<file path="config.mk">
export PLATFORM = asap7
export DESIGN_NAME = stage_ex
export DESIGN_NICKNAME = d
export VERILOG_FILES = /design/src/rtl/cpu_pkg.sv /design/src/rtl/mul_seq8.sv /design/src/rtl/stage_ex.sv
export SDC_FILE = /design/constraint.sdc
export NUM_CORES = 1
export LEC_CHECK = 0
export ABC_AREA = 1
export BUFFER_PORTS_ARGS = -buffer_cell BUFx2_ASAP7_75t_R
export CORE_MARGIN = 3
export CORE_UTILIZATION = 30
export CORNER = BC
export DETAILED_ROUTE_END_ITERATION = 6
export PLACE_DENSITY = 0.45
export SLEW_MARGIN = 20
export SYNTH_ARGS = -nofsm -noshare
export SYNTH_HDL_FRONTEND = slang
export SYNTH_HIERARCHICAL = 1
export SYNTH_MINIMUM_KEEP_SIZE = 0
export SYNTH_SLANG_ARGS = --single-unit
export TNS_END_PERCENT = 5
</file>
<file path="constraint.sdc">
# times in ps, capacitances in fF
create_clock -name clk -period 385 [get_ports clk]
set_clock_uncertainty 5 [all_clocks]
set_input_delay 38.5 -clock clk [delete_from_list [all_inputs] [get_ports clk]]
set_output_delay 38.5 -clock clk [all_outputs]
set_load 1 [all_outputs]
</file>
<file path="src/rtl/cpu_pkg.sv">
// Shared definitions for the 8-bit pipelined core: ALU op codes, forwarding
// selects and the execute-stage FSM encoding.
package cpu_pkg;

  localparam logic [3:0] ALU_ADD  = 4'd0;
  localparam logic [3:0] ALU_SUB  = 4'd1;
  localparam logic [3:0] ALU_AND  = 4'd2;
  localparam logic [3:0] ALU_OR   = 4'd3;
  localparam logic [3:0] ALU_XOR  = 4'd4;
  localparam logic [3:0] ALU_SLL  = 4'd5;
  localparam logic [3:0] ALU_SRL  = 4'd6;
  localparam logic [3:0] ALU_SLT  = 4'd7;
  localparam logic [3:0] ALU_MUL  = 4'd8;
  localparam logic [3:0] ALU_MULH = 4'd9;

  localparam logic [1:0] FWD_ID  = 2'b00;
  localparam logic [1:0] FWD_WB  = 2'b01;
  localparam logic [1:0] FWD_MEM = 2'b10;

  typedef enum logic {
    EX_IDLE = 1'b0,
    EX_BUSY = 1'b1
  } ex_state_e;

  // Encoding 2'b11 falls back to the ID operand.
  function automatic logic [7:0] fwd_select(input logic [1:0] sel, input logic [7:0] id_val,
                                            input logic [7:0] wb_val, input logic [7:0] mem_val);
    logic [7:0] res;
    res = id_val;
    if (sel == FWD_WB) res = wb_val;
    else if (sel == FWD_MEM) res = mem_val;
    return res;
  endfunction

endpackage

</file>
<file path="src/rtl/mul_seq8.sv">
// Iterative shift-add multiplier: one partial product per cycle, with the
// final sum presented combinationally during the last iteration.
module mul_seq8
  import cpu_pkg::*;
#(
  parameter int unsigned MUL_CYCLES = 8
) (
  input  logic        clk,
  input  logic        reset,
  input  logic        start,
  input  logic        abort,
  input  logic [7:0]  a,
  input  logic [7:0]  b,
  output logic        busy,
  output logic        last,
  output logic [15:0] product
);

  localparam int unsigned CntW = (MUL_CYCLES > 1) ? $clog2(MUL_CYCLES) : 1;
  localparam logic [CntW-1:0] CntLast = CntW'(MUL_CYCLES - 1);

  ex_state_e       state_q;
  logic [CntW-1:0] cnt_q;
  logic [15:0]     mcand_q;
  logic [15:0]     acc_q;
  logic [7:0]      mplier_q;
  logic [15:0]     acc_step;

  assign acc_step = acc_q + (mplier_q[0] ? mcand_q : 16'h0000);

  always_ff @(posedge clk) begin
    if (reset) begin
      state_q  <= EX_IDLE;
      cnt_q    <= '0;
      mcand_q  <= '0;
      acc_q    <= '0;
      mplier_q <= '0;
    end else begin
      unique case (state_q)
        EX_IDLE: begin
          if (start) begin
            state_q  <= EX_BUSY;
            cnt_q    <= '0;
            acc_q    <= '0;
            mcand_q  <= {8'h00, a};
            mplier_q <= b;
          end
        end
        EX_BUSY: begin
          if (abort || (cnt_q == CntLast)) begin
            state_q <= EX_IDLE;
            cnt_q   <= '0;
          end else begin
            acc_q    <= acc_step;
            mcand_q  <= mcand_q << 1;
            mplier_q <= mplier_q >> 1;
            cnt_q    <= cnt_q + CntW'(1);
          end
        end
      endcase
    end
  end

  assign busy    = (state_q == EX_BUSY);
  assign last    = busy && (cnt_q == CntLast);
  // Includes the final partial product, valid while last is high.
  assign product = acc_step;

endmodule

</file>
<file path="src/rtl/stage_ex.sv">
// Execute stage: operand forwarding, single-cycle ALU, multicycle multiply
// with upstream stall, and the EX/MEM pipeline register.
module stage_ex
  import cpu_pkg::*;
#(
  parameter int unsigned MUL_CYCLES = 8
) (
  input  logic       clk,
  input  logic       reset,
  input  logic       flush,
  input  logic       valid_EX,
  input  logic [3:0] alu_op_EX,
  input  logic       alu_src_EX,
  input  logic [7:0] rs1_data_EX,
  input  logic [7:0] rs2_data_EX,
  input  logic [7:0] imm_EX,
  input  logic [1:0] forward_A,
  input  logic [1:0] forward_B,
  input  logic [7:0] result_WB,
  input  logic       MemRead_EX,
  input  logic       MemWrite_EX,
  input  logic       ResultSrc_EX,
  input  logic       RegWrite_EX,
  input  logic [2:0] rd_EX,
  output logic [7:0] alu_result_MEM,
  output logic [7:0] write_data_MEM,
  output logic       MemRead_MEM,
  output logic       MemWrite_MEM,
  output logic       ResultSrc_MEM,
  output logic       RegWrite_MEM,
  output logic [2:0] rd_MEM,
  output logic       stall_EX,
  output logic       mul_busy
);

  logic [7:0]  op_a;
  logic [7:0]  fwd_b;
  logic [7:0]  op_b;
  logic [7:0]  alu_res;
  logic        is_mul;
  logic        mul_start;
  logic        mul_last;
  logic [15:0] product;
  logic [7:0]  mul_byte;
  logic [3:0]  ctl_ex;

  logic [3:0]  op_q;
  logic [2:0]  rd_q;
  logic [3:0]  ctl_q;

  assign op_a   = fwd_select(forward_A, rs1_data_EX, result_WB, alu_result_MEM);
  assign fwd_b  = fwd_select(forward_B, rs2_data_EX, result_WB, alu_result_MEM);
  assign op_b   = alu_src_EX ? imm_EX : fwd_b;
  assign ctl_ex = {MemRead_EX, MemWrite_EX, ResultSrc_EX, RegWrite_EX};

  always_comb begin
    alu_res = 8'h00;
    case (alu_op_EX)
      ALU_ADD: alu_res = op_a + op_b;
      ALU_SUB: alu_res = op_a - op_b;
      ALU_AND: alu_res = op_a & op_b;
      ALU_OR:  alu_res = op_a | op_b;
      ALU_XOR: alu_res = op_a ^ op_b;
      ALU_SLL: alu_res = op_a << op_b[2:0];
      ALU_SRL: alu_res = op_a >> op_b[2:0];
      ALU_SLT: alu_res = ($signed(op_a) < $signed(op_b)) ? 8'h01 : 8'h00;
      default: alu_res = 8'h00;
    endcase
  end

  assign is_mul    = (alu_op_EX == ALU_MUL) || (alu_op_EX == ALU_MULH);
  assign mul_start = !mul_busy && valid_EX && is_mul && !flush;
  // The multiply holds the pipeline until its final iteration, when the
  // stalled ID/EX slot is released at the same edge the result retires.
  assign stall_EX  = (!mul_busy && valid_EX && is_mul) || (mul_busy && !mul_last);

  mul_seq8 #(
    .MUL_CYCLES(MUL_CYCLES)
  ) u_mul (
    .clk     (clk),
    .reset   (reset),
    .start   (mul_start),
    .abort   (flush),
    .a       (op_a),
    .b       (op_b),
    .busy    (mul_busy),
    .last    (mul_last),
    .product (product)
  );

  assign mul_byte = (op_q == ALU_MULH) ? product[15:8] : product[7:0];

  always_ff @(posedge clk) begin
    if (reset) begin
      op_q  <= '0;
      rd_q  <= '0;
      ctl_q <= '0;
    end else if (mul_start) begin
      op_q  <= alu_op_EX;
      rd_q  <= rd_EX;
      ctl_q <= ctl_ex;
    end
  end

  always_ff @(posedge clk) begin
    if (reset || flush || (stall_EX && !mul_last)) begin
      alu_result_MEM <= '0;
      write_data_MEM <= '0;
      {MemRead_MEM, MemWrite_MEM, ResultSrc_MEM, RegWrite_MEM} <= '0;
      rd_MEM         <= '0;
    end else if (mul_last) begin
      alu_result_MEM <= mul_byte;
      write_data_MEM <= '0;
      {MemRead_MEM, MemWrite_MEM, ResultSrc_MEM, RegWrite_MEM} <= ctl_q;
      rd_MEM         <= rd_q;
    end else if (valid_EX && !is_mul) begin
      alu_result_MEM <= alu_res;
      write_data_MEM <= fwd_b;
      {MemRead_MEM, MemWrite_MEM, ResultSrc_MEM, RegWrite_MEM} <= ctl_ex;
      rd_MEM         <= rd_EX;
    end else begin
      alu_result_MEM <= '0;
      write_data_MEM <= '0;
      {MemRead_MEM, MemWrite_MEM, ResultSrc_MEM, RegWrite_MEM} <= '0;
      rd_MEM         <= '0;
    end
  end

endmodule

</file>
### After elaboration in Yosys (flattened, before gate mapping)

Index checks and enable logic that the tools add are counted.

* equal/unequal tests: 17
* bitwise gates (word level): 5
* mux-type cells: 36
* shifts and indexed selects: 2
* reduce and logical (&&, ||, !) cells: 19
* $add $sub $neg: 4
* magnitude comparators: 1

Operators by type and width (number)
* $mux 16: 5
* $mux 8: 10
* $pmux 16 s2: 2
* $pmux 8 s8: 1
* $add 16x16->16: 1
* $eq 4x3->1 const B: 4
* $pmux 8 s2: 1
* $eq 4x4->1 const B: 3
* $mux 3: 4
* $mux 1: 11
* $add 8x8->8: 1
* $and 8x8->8: 1
* $eq 4x2->1 const B: 2
* $lt 8x8->1: 1
* $or 8x8->8: 1
* $shl 8x3->8: 1
* $shr 8x3->8: 1
* $sub 8x8->8: 1
* $xor 8x8->8: 1
* $logic_and 1x1->1: 7
* $pmux 3 s2: 1
* $logic_or 1x1->1: 5
* $eq 2x1->1 const B: 2
* $eq 2x2->1 const B: 2
* other kinds (10): 15

* logic and storage cells: 99
* register bits after elaboration: 78
* output and inout port bits: 25

### Longest topological paths before layout

Gate-level depths: netlist of run 1.

* word-level depth: 9
* depth in mapped cells: 19
* mapped depth without buffers: 18

### Modules after synthesis

The synthesis of run 1 kept the hierarchy.

By module, submodules not included
* stage_ex: seq. area each 9.914 sq um, times used 1, cells each 558, area each 59.691 sq um
* mul_seq8: seq. area each 12.830 sq um, times used 1, cells each 454, area each 53.042 sq um

### Worst setup path before layout of run 1

Ideal clock, no wire load.

* path kind: input to register
* from: in forward_B[0]
* to: reg alu_result_MEM[5]
* cell stages on the path: 19
* arrival: 330.6 ps
* path slack: 34.1 ps
* cell sequence: INVx4 -> NAND2x2 -> BUFx6f -> NOR2x1 -> INVx1 -> AOI21x1 -> AOI21x1 -> INVx3 -> BUFx3 -> FAx1 -> INVx2 -> FAx1 -> INVx1 -> AO21x2 -> NAND2x1 -> NAND2x1 -> OAI21x1 -> OAI21x1 -> NAND2x2

* longest elaborated chain between the ends: 8

Ends and longest elaborated chain
* start, declared: line stage_ex.sv:18 `input logic [1:0] forward_B,`
* $eq 2x2->1: line cpu_pkg.sv:31 `else if (sel == FWD_MEM) res = mem_val;`
* $mux 8: line cpu_pkg.sv:31
* $mux 8 (*): line cpu_pkg.sv:30 `if (sel == FWD_WB) res = wb_val;`
* $mux 8 (*): line stage_ex.sv:53 `assign op_b = alu_src_EX ? imm_EX : fwd_b;`
* named net op_b[1]: line stage_ex.sv:38 `logic [7:0] op_b;`
* $sub 8x8->8 (tied with other cells): line stage_ex.sv:60 `ALU_SUB: alu_res = op_a - op_b;`
* $pmux 8 s8 (*): line stage_ex.sv:58 `case (alu_op_EX)`
* $mux 8 (*): line stage_ex.sv:116 `end else if (valid_EX && !is_mul) begin`
* $mux 8 (*): line stage_ex.sv:111 `end else if (mul_last) begin`
* end signal, assigned: line stage_ex.sv:112 `alu_result_MEM <= mul_byte;`
* end signal, assigned: line stage_ex.sv:117 `alu_result_MEM <= alu_res;`
* end, declared: line stage_ex.sv:25 `output logic [7:0] alu_result_MEM,`

The timed path passes the listed nets; every way through them passes the cells marked *.
A chain may end at the register's enable or synchronous reset.

### Worst setup path in the final report of run 1

* from: reg u_mul.state_q, in the netlist u_mul/busy
* to: reg u_mul.mcand_q[3]

* longest elaborated chain between the ends: 6

Ends and longest elaborated chain
* start, declared: line mul_seq8.sv:22 `ex_state_e state_q;`
* start signal, assigned: line mul_seq8.sv:33 `state_q <= EX_IDLE;`
* start signal, assigned: line mul_seq8.sv:42 `state_q <= EX_BUSY;`
* start signal, assigned: line mul_seq8.sv:51 `state_q <= EX_IDLE;`
* $logic_not 1->1: line stage_ex.sv:72 `assign mul_start = !mul_busy && valid_EX && is_mul && !flush;`
* $logic_and 1x1->1 (3 in a row): line stage_ex.sv:72
* $ne 2x2->1 (no line)
* $reduce_and 2->1 (no line)
* end signal, assigned: line mul_seq8.sv:45 `mcand_q <= {8'h00, a};`
* end signal, assigned: line mul_seq8.sv:55 `mcand_q <= mcand_q << 1;`
* end, declared: line mul_seq8.sv:24 `logic [15:0] mcand_q;`

Parallel ways exist; a longest one is shown, timed or not.

==> impl_metrics.json, run 1 <==
{
  "status": "completed",
  "fin_crit_ps": 350,
  "whs_ps": 5.28,
  "synth_comb_area_leader": "compound AO/OA/AOI/OAI gates",
  "clk_pin_slew_ps": 22,
  "grt_pass1_vias": 7715,
  "syn_area_per_cell_um2": 0.111,
  "synth_compound_area_share_pct": 31.8,
  "slew_headroom_pct": 54.8,
  "vias": 8592,
  "die_x_um": 25.4,
  "place_area_um2": 121,
  "cts_sinks": 78,
  "grt_usage_pct": 5.90,
  "synth_top_cell_by_area": "DFFHQNx1",
  "ys_seq_area_share_pct": 20.2,
  "wire_per_inst_um": 2.60,
  "syn2layout_area_growth_pct": 9.56,
  "grt_max_degree": 29,
  "hold_viol": 0,
  "post-cts-setup-buffer-count": 0,
  "worst_setup_path_start_kind": "flip-flop",
  "synthTopCellsByArea": "DFFHQNx1 20%, AOI21x1 10%, NAND2x1 9.2%",
  "yosys-top-cells-count": "154 x INVx1, 118 x NAND2x1, 111 x NOR2x1, 100 x AOI21x1, 78 x DFFHQNx1",
  "drc": 0,
  "cts-root-buf": "BUFx4",
  "n_antenna_cell": 0,
  "crit_arrival_ps": 386,
  "drive_above_1_share_pct": 29.2,
  "hpwlAfterDp_um": 2650,
  "cap_violations": 0,
  "postCtsHoldBufs": 7,
  "htreeDepth": 3,
  "cp_max_fo": 17,
  "grt_use_m3_pct": 11.3,
  "final_util_pct": 33.8,
  "timing.final.crit_share_pct": 90.9,
  "synth_top_area_share_pct": 20.2,
  "busiest_layer": "M2",
  "drt-pass1-iter-count": 3,
  "drv_slew": 0,
  "max_freq_mhz": 2860,
  "worstMarginPinSlew_ps": 145,
  "setup_tns_ps": 0,
  "dieHeight_um": 25.4,
  "setup_viol": 0,
  "post_cts_resize_count": 0,
  "multiInputGateArea_um2": 78.7,
  "grtUsagem4_pct": 1.46,
  "io_buffer_count": 76,
  "rows": 70,
  "cts_tree": "built",
  "register_area_um2": 22.7,
  "viasPerCell": 6.94,
  "wirelength_um": 3220,
  "coreArea_um2": 365,
  "post-place-cells": 1215,
  "cp_data_required_time_ps": 421,
  "synthSimpleGateAreaFrac_pct": 31.5,
  "gp_congestion": 0.589,
  "clockBufferDepth": 2,
  "globalRouteOverflowTotal": 0,
  "cts_buffers": 9,
  "fin_cells": 1238,
  "yosys.cell_types.count": 42,
  "fillCellCount": 1845,
  "io_pins": 77,
  "min_path_type": "primary input to flip-flop",
  "yosysMostFrequentCell": "INVx1",
  "clk_latency_ps": 51,
  "ant_nets": 0,
  "yosysWarnings": 33,
  "p_per_area_nw_per_um2": 6540,
  "final_cell_area_um2": 124,
  "synth_ff_type": "DFFHQNx1",
  "syn_inst": 1012,
  "yosys.area_share.adder_pct": 1.31,
  "rsz0062_at_grt": "no",
  "die-area_um2": 644,
  "fin_nets": 1149,
  "grt_pass1_wl_um": 4720,
  "synth_area_um2": 113,
  "gr-usage-m2_pct": 14.6,
  "cp-end-kind": "flip-flop",
  "ys_ff_latch": 78,
  "drt_iter0_drc": 95,
  "synth-xor-area-share_pct": 5.26,
  "vdd_drop_max_mv": 2.59,
  "path_class": "flip-flop to flip-flop",
  "synth_fp_nets": 1068,
  "async_flop_share_pct": 0,
  "start_util_pct": 30.9,
  "p_leak_nw": 77.6
}
==> where the power goes <==
| part | leakage [nW] | switching [mW] | internal [mW] |
|---|---|---|---|
| combinational | 63.3 | 0.176 | 0.0939 |
| sequential | 12.8 | 0.00349 | 0.310 |
| clock | 1.44 | 0.129 | 0.0951 |
==> worst paths after layout <==
check                              from                       endpoint  slack (ps)  cells after the start
setup / recovery  u_mul/busy$_SDFF_PP0_  u_mul/mcand_q[3]$_SDFFE_PP0P_          35                      6
hold / removal             ResultSrc_EX       ResultSrc_MEM$_SDFF_PP0_           5                      3
setup reg to reg  u_mul/busy$_SDFF_PP0_  u_mul/mcand_q[3]$_SDFFE_PP0P_          35                      6
hold reg to reg    op_q[0]$_SDFFE_PP0P_           op_q[0]$_SDFFE_PP0P_          31                      1
==> placed cells by master (no fill, tap or decap), drive strengths merged <==
| master | count |
|---|---|
| AO31 | 1 |
| NOR3 | 11 |
| OR3 | 5 |
| AOI21 | 100 |
| OA211 | 10 |
| OA22 | 3 |
| NOR2 | 131 |
| AOI22 | 7 |
| NAND3 | 12 |
| OAI22 | 5 |
| AO32 | 16 |
| XNOR2 | 1 |
| AO21 | 51 |
| OR2 | 9 |
| NAND2 | 129 |
| AND3 | 23 |
| FA | 4 |
| XOR2 | 36 |
| AND2 | 43 |
| DFFHQN | 78 |
| AO221 | 5 |
| AOI221 | 1 |
| MAJ | 5 |
| AO22 | 3 |
| INV | 179 |
| OR4 | 1 |
| CKINVDC | 1 |
| OAI21 | 74 |
| BUF | 114 |
| OA21 | 38 |
| AOI211 | 2 |
==> state kept, by name, summed over array words and instances (netlist names) <==
register,flops
u_mul/acc_q,16
u_mul/mcand_q,16
alu_result_MEM,8
u_mul/mplier_q,8
write_data_MEM,8
ctl_q,4
op_q,4
rd_MEM,3
rd_q,3
u_mul/cnt_q,3
MemRead_MEM,1
MemWrite_MEM,1
RegWrite_MEM,1
ResultSrc_MEM,1
u_mul/busy,1
==> per-stage QoR <==
step / worst slack [ps] / power (mW)
after floorplan: 34.1 / 0.545
after global placement: 28.6 / 0.596
after detailed placement: 24.7 / 0.594
after CTS: 33.4 / 0.814
after global routing: 16.6 / 0.835
final: 35.1 / 0.808
==> kinds of logic after synthesis <==
| kind of cell | count (synthesis) |
|---|---|
| AO/OA/AOI/OAI | 316 |
| buffers and inverters | 208 |
| AND/OR/NAND/NOR | 364 |
| adder cells (fa/ha/maj) | 9 |
| flip-flops | 78 |
| XOR/XNOR | 37 |
==> final cells by class <==
| class | count | area share [%] |
|---|---|---|
| inverters | 176 | 6.63 |
| clock inverters | 4 | 0.519 |
| multi-input cells | 726 | 63.7 |
| repair buffers | 102 | 6.29 |
| flip-flops and latches | 78 | 18.4 |
| clock buffers | 12 | 1.12 |
| well taps | 140 | 3.31 |
==> per-layer routing <==
metal  up-vias  wire length [µm]
M2        4809              1480
M3         309              1470
M7           -                 0
M1        3434                 -
M6           0                 0
M5           0                75
M4          40               192
==> critical path: stages, from the launching register on <==
cell and delay (ps):
DFFHQNx1 52, NOR2x1 33, AND2x2 49, INVx1 44, AND2x2 46, INVx1 62, OA211x2 35
(Power assumes the default switching activity.)
==> inputs of run 2 (changes only) <==
==> constraint.sdc (replaced) <==
# times in ps, capacitances in fF
create_clock -name clk -period 350 [get_ports clk]
set_clock_uncertainty 5 [all_clocks]
set_input_delay 35 -clock clk [delete_from_list [all_inputs] [get_ports clk]]
set_output_delay 35 -clock clk [all_outputs]
set_load 1 [all_outputs]
==> impl_metrics.json, run 2 (synthesis gave the netlist of run 1 again) <==
{
  "reg2regPathDepth": 14,
  "crit_buf_inv": 3,
  "fin_crit_ps": 305,
  "reg_top3": "u_mul/acc_q (16), u_mul/mcand_q (16)",
  "vdd_drop_max_mv": 2.52,
  "place_area_um2": 122,
  "min_from": "RegWrite_EX",
  "ant_nets": 0,
  "cts_buffers": 9,
  "drt_iter0_drc": 141,
  "grt_usage_pct": 5.95,
  "gp_congestion": 0.585,
  "grt_pass1_wl_um": 4750,
  "max_freq_mhz": 3280,
  "drv_slew": 0,
  "final_util_pct": 34.4,
  "viasPerCell": 6.92,
  "cts_sinks": 78,
  "worstMarginPinSlew_ps": 125,
  "n_antenna_cell": 0,
  "rrSetupSlack_ps": 45,
  "min_path_type": "primary input to flip-flop",
  "timing.final.crit_share_pct": 87.1,
  "p_per_area_nw_per_um2": 7340,
  "final_cell_area_um2": 126,
  "worstReg2RegEnd": "alu_result_MEM[6]$_SDFF_PP0_",
  "start_util_pct": 30.9,
  "cp_cell_sequence": "BUFx6f, INVx3, NAND2x1, FAx1, NAND3x1, NOR2x1, OAI21x1, NOR2x1, NOR3x1, OR2x2, INVx1, AO21x1, AO21x1, OAI21x1",
  "vias": 8683,
  "hold_viol": 0,
  "slew_headroom_pct": 60.9,
  "hpwlAfterDp_um": 2630,
  "grt_max_degree": 31,
  "io_buffer_count": 76,
  "cp_data_required_time_ps": 388,
  "syn2layout_area_growth_pct": 11.5,
  "clk_pin_slew_ps": 23,
  "setup_ws_ps": 45.1,
  "setup_tns_ps": 0,
  "worstHoldPathCells": 3,
  "setup_viol": 0,
  "htreeDepth": 3,
  "io_pins": 77,
  "cap_violations": 0,
  "cp-end-kind": "flip-flop",
  "wire_per_inst_um": 2.59,
  "cp_max_fo": 20,
  "crit_arrival_ps": 343,
  "crit_slowest_cell": "DFFHQNx1",
  "place_worst_setup_slack_ps": 19.1,
  "path_class": "flip-flop to flip-flop",
  "status": "completed",
  "mostFrequentLayoutCells": "154 x INVx1, 118 x NAND2x1, 111 x NOR2x1, 100 x AOI21x1, 90 x BUFx2",
  "rows": 70,
  "layout_commonest_cell": "INVx1",
  "clockBufferDepth": 2,
  "drc": 0,
  "coreArea_um2": 365,
  "clk_latency_ps": 52,
  "p_leak_nw": 79.0,
  "wirelength_um": 3240,
  "cts-root-buf": "BUFx4",
  "holdPathEnd": "ctl_q[0]$_SDFFE_PP0P_",
  "dieHeight_um": 25.4,
  "max_stage_delay_ps": 41,
  "worst_setup_path_start_kind": "flip-flop",
  "drive_above_1_share_pct": 30.3,
  "cts_tree": "built",
  "drt-pass1-iter-count": 4,
  "fin_nets": 1165,
  "post-cts-setup-buffer-count": 0,
  "rsz0062_at_grt": "no",
  "grt_pass1_vias": 7775,
  "worst_r2r_startpoint": "u_mul/mplier_q[0]$_SDFFE_PP0P_",
  "die_x_um": 25.4,
  "globalRouteOverflowTotal": 0,
  "path_delay_family": "simple AND/OR/NAND/NOR gates",
  "post_cts_resize_count": 0,
  "die-area_um2": 644
}
-- run 2: area by class of cell --
cell class	count	area (µm²)
clock buffers	10	1.36
fillers	1899	240
multi-input cells	726	78.7
clock inverters	6	1.53
well taps	140	4.08
inverters	176	8.19
flip-flops and latches	78	22.7
repair buffers	118	9.07
-- run 2: per-stage QoR --
stage | hold slack (ps) | power [mW] | cells
after floorplan | 24.7 | 0.599 | 1012
after CTS | 0.765 | 0.927 | 1254
after detailed placement | 31.6 | 0.657 | 1224
final | 4.39 | 0.922 | 1254
after global placement | 31.2 | 0.659 | 1224
after global routing | 0.130 | 0.951 | 1254
-- run 2: worst max-delay path by stage --
stage                     slack (ps)                           end                            from  cells after the start
after floorplan                    3  alu_result_MEM[5]$_SDFF_PP0_                    forward_B[0]                     19
after global placement            19  alu_result_MEM[5]$_SDFF_PP0_                    forward_B[1]                     19
after detailed placement          19  alu_result_MEM[5]$_SDFF_PP0_                    forward_B[1]                     19
after CTS                         43  alu_result_MEM[6]$_SDFF_PP0_  u_mul/mplier_q[0]$_SDFFE_PP0P_                     14
after global routing              33  alu_result_MEM[5]$_SDFF_PP0_    alu_result_MEM[0]$_SDFF_PP0_                     16
final                             45  alu_result_MEM[6]$_SDFF_PP0_  u_mul/mplier_q[0]$_SDFFE_PP0P_                     14
-- run 2: metal layers --
layer / up-vias / wire length (µm) / GRT usage, %
M3: 300 / 1450 / 11.0
M4: 38 / 182 / 1.38
M5: 0 / 65 / 1.21
M6: 0 / 0 / 0
M1: 3466 / - / -
M2: 4879 / 1540 / 15.2
M7: - / 0 / 0
-- run 2: worst min-delay path, cell delays in order --
cell	delay, ps
BUFx2	11
BUFx2	13
OA21x2	16
-- run 2: timing repair --
action	in CTS	in global routing
hold endpoints to repair	14	0
hold buffers	14	0
setup endpoints to repair	0	0
-- run 2: power by group --
group          switching, mW  internal, mW  total [mW]
clock                  0.158         0.117       0.274
sequential           0.00376         0.341       0.345
combinational          0.195         0.107       0.303
total                  0.357         0.565       0.922
==> inputs of run 3 (changes only) <==
--- a/config.mk
+++ b/config.mk
@@ -10,6 +10,7 @@
 export CORE_MARGIN = 3
 export CORE_UTILIZATION = 30
 export CORNER = BC
+export CTS_BUF_LIST = BUFx8_ASAP7_75t_R
 export DETAILED_ROUTE_END_ITERATION = 6
 export PLACE_DENSITY = 0.45
 export SLEW_MARGIN = 20
@@ -18,4 +19,4 @@
 export SYNTH_HIERARCHICAL = 1
 export SYNTH_MINIMUM_KEEP_SIZE = 0
 export SYNTH_SLANG_ARGS = --single-unit
-export TNS_END_PERCENT = 5
+export TNS_END_PERCENT = 50
==> impl_metrics.json, run 3 (synthesis gave the netlist of run 1 again) <==
{
  "layout_commonest_cell": "INVx1",
  "drv_slew": 0,
  "vias": 8572,
  "io_pins": 77,
  "cap_violations": 0,
  "clk_pin_slew_ps": 16,
  "reg_top3": "u_mul/acc_q (16), u_mul/mcand_q (16)",
  "die_x_um": 25.4,
  "cts_buffers": 9,
  "htreeDepth": 3,
  "register_area_um2": 22.7,
  "hold_viol": 0,
  "worstMarginPinSlew_ps": 125,
  "gp_congestion": 0.585,
  "p_per_area_nw_per_um2": 7530,
  "maxUsedRoutingLayer": "M5",
  "cts-root-buf": "BUFx8",
  "die-area_um2": 644,
  "clk_latency_ps": 45,
  "io_buffer_count": 76,
  "min_path_type": "primary input to flip-flop",
  "grt_pass1_vias": 7737,
  "fin_crit_ps": 303,
  "vdd_drop_max_mv": 2.52,
  "setup_tns_ps": 0,
  "fin_nets": 1158,
  "final_util_pct": 34.3,
  "n_antenna_cell": 0,
  "dieHeight_um": 25.4,
  "drt_iter0_drc": 112,
  "total_power_mw": 0.945,
  "rsz0062_at_grt": "no",
  "start_util_pct": 30.9,
  "dr_wl_m3_um": 1440,
  "max_stage_delay_ps": 40,
  "cp_max_fo": 20,
  "grt_pass1_wl_um": 4730,
  "drt-pass1-iter-count": 4,
  "ant_nets": 0,
  "rows": 70,
  "crit_buf_inv": 3,
  "crit_arrival_ps": 333,
  "cts_tree": "built",
  "p_leak_nw": 79.0,
  "wirelength_um": 3230,
  "wl_m4_um": 193,
  "slew_headroom_pct": 61.0,
  "drive_above_1_share_pct": 29.8,
  "status": "completed",
  "final_cell_area_um2": 125,
  "grt_usage_pct": 5.92,
  "globalRouteOverflowTotal": 0,
  "crit_slowest_cell": "DFFHQNx1",
  "wire_per_inst_um": 2.59,
  "fillCellCount": 1898,
  "cp_data_required_time_ps": 379,
  "cts_sinks": 78,
  "clockBufferDepth": 2,
  "worst_setup_path_start_kind": "flip-flop",
  "mostFrequentLayoutCells": "154 x INVx1, 118 x NAND2x1, 111 x NOR2x1, 100 x AOI21x1, 83 x BUFx2",
  "cp_cell_sequence": "BUFx6f, INVx3, NAND2x1, FAx1, NAND3x1, NOR2x1, OAI21x1, NOR2x1, NOR3x1, OR2x2, INVx1, AO21x1, AO21x1, OAI21x1",
  "hpwlAfterDp_um": 2630,
  "syn2layout_area_growth_pct": 11.3,
  "setup_viol": 0,
  "place_worst_setup_slack_ps": 19.1,
  "cp-end-kind": "flip-flop",
  "grt_max_degree": 31,
  "multiInputGateArea_um2": 78.7,
  "setup_ws_ps": 46.6,
  "timing.final.crit_share_pct": 86.7,
  "path_delay_family": "simple AND/OR/NAND/NOR gates",
  "max_freq_mhz": 3300,
  "viasPerCell": 6.87,
  "place_area_um2": 122,
  "wl_m2_um": 1530,
  "coreArea_um2": 365,
  "drc": 0,
  "post-cts-setup-buffer-count": 0,
  "path_class": "flip-flop to flip-flop"
}
==> run 3: cell types whose count changed in the layout (fill, tap and decap cells not counted) <==
cell | previous run | this run
BUFx2 | 90 | 83
BUFx24 | 1 | 0
BUFx4 | 9 | 0
BUFx8 | 0 | 9
INVx4 | 3 | 4
==> run 3: path summary, 6_finish.rpt <==
check	cells after the start	start	slack, ps	to
hold / removal	3	ResultSrc_EX	9	ResultSrc_MEM$_SDFF_PP0_
hold reg to reg	1	op_q[3]$_SDFFE_PP0P_	32	op_q[3]$_SDFFE_PP0P_
setup reg to reg	14	u_mul/mplier_q[0]$_SDFFE_PP0P_	47	alu_result_MEM[6]$_SDFF_PP0_
setup / recovery	14	u_mul/mplier_q[0]$_SDFFE_PP0P_	47	alu_result_MEM[6]$_SDFF_PP0_
==> run 3: timing repair <==
item,4_1_cts,5_1_grt
hold endpoints to repair,14,0
hold buffers,7,0
gates resized for setup,0,0
==> run 3: power breakdown <==
group	switching, mW	internal (mW)	total (mW)
Combinational	0.195	0.106	0.301
Sequential	0.00377	0.343	0.347
Clock	0.162	0.135	0.297
==> run 3: worst min-delay path, stage by stage <==
cell,delay [ps]
BUFx2,10
BUFx2,13
AO32x1,13
==> run 3: final cells by class <==
| class | instances | area share (%) |
|---|---|---|
| multi-input combinational | 726 | 62.7 |
| sequential | 78 | 18.1 |
| timing repair buffer | 111 | 6.82 |
| inverter | 176 | 6.53 |
| tap | 140 | 3.25 |
| clock inverter | 7 | 1.29 |
| clock buffer | 9 | 1.26 |
==> run 3: metrics by stage <==
step,hold WS [ps],cells
2_1_floorplan,24.7,1012
3_3_place_gp,31.2,1224
3_5_place_dp,31.6,1224
4_1_cts,6.50,1247
5_1_grt,7.60,1247
6_report,9.35,1247
==> run 3: per-layer routing <==
metal,global-route usage (%),vias to the layer above
M5,0.905,0
M3,11.0,304
M4,1.57,38
M6,0,0
M7,0,-
M2,15.2,4778
M1,-,3452
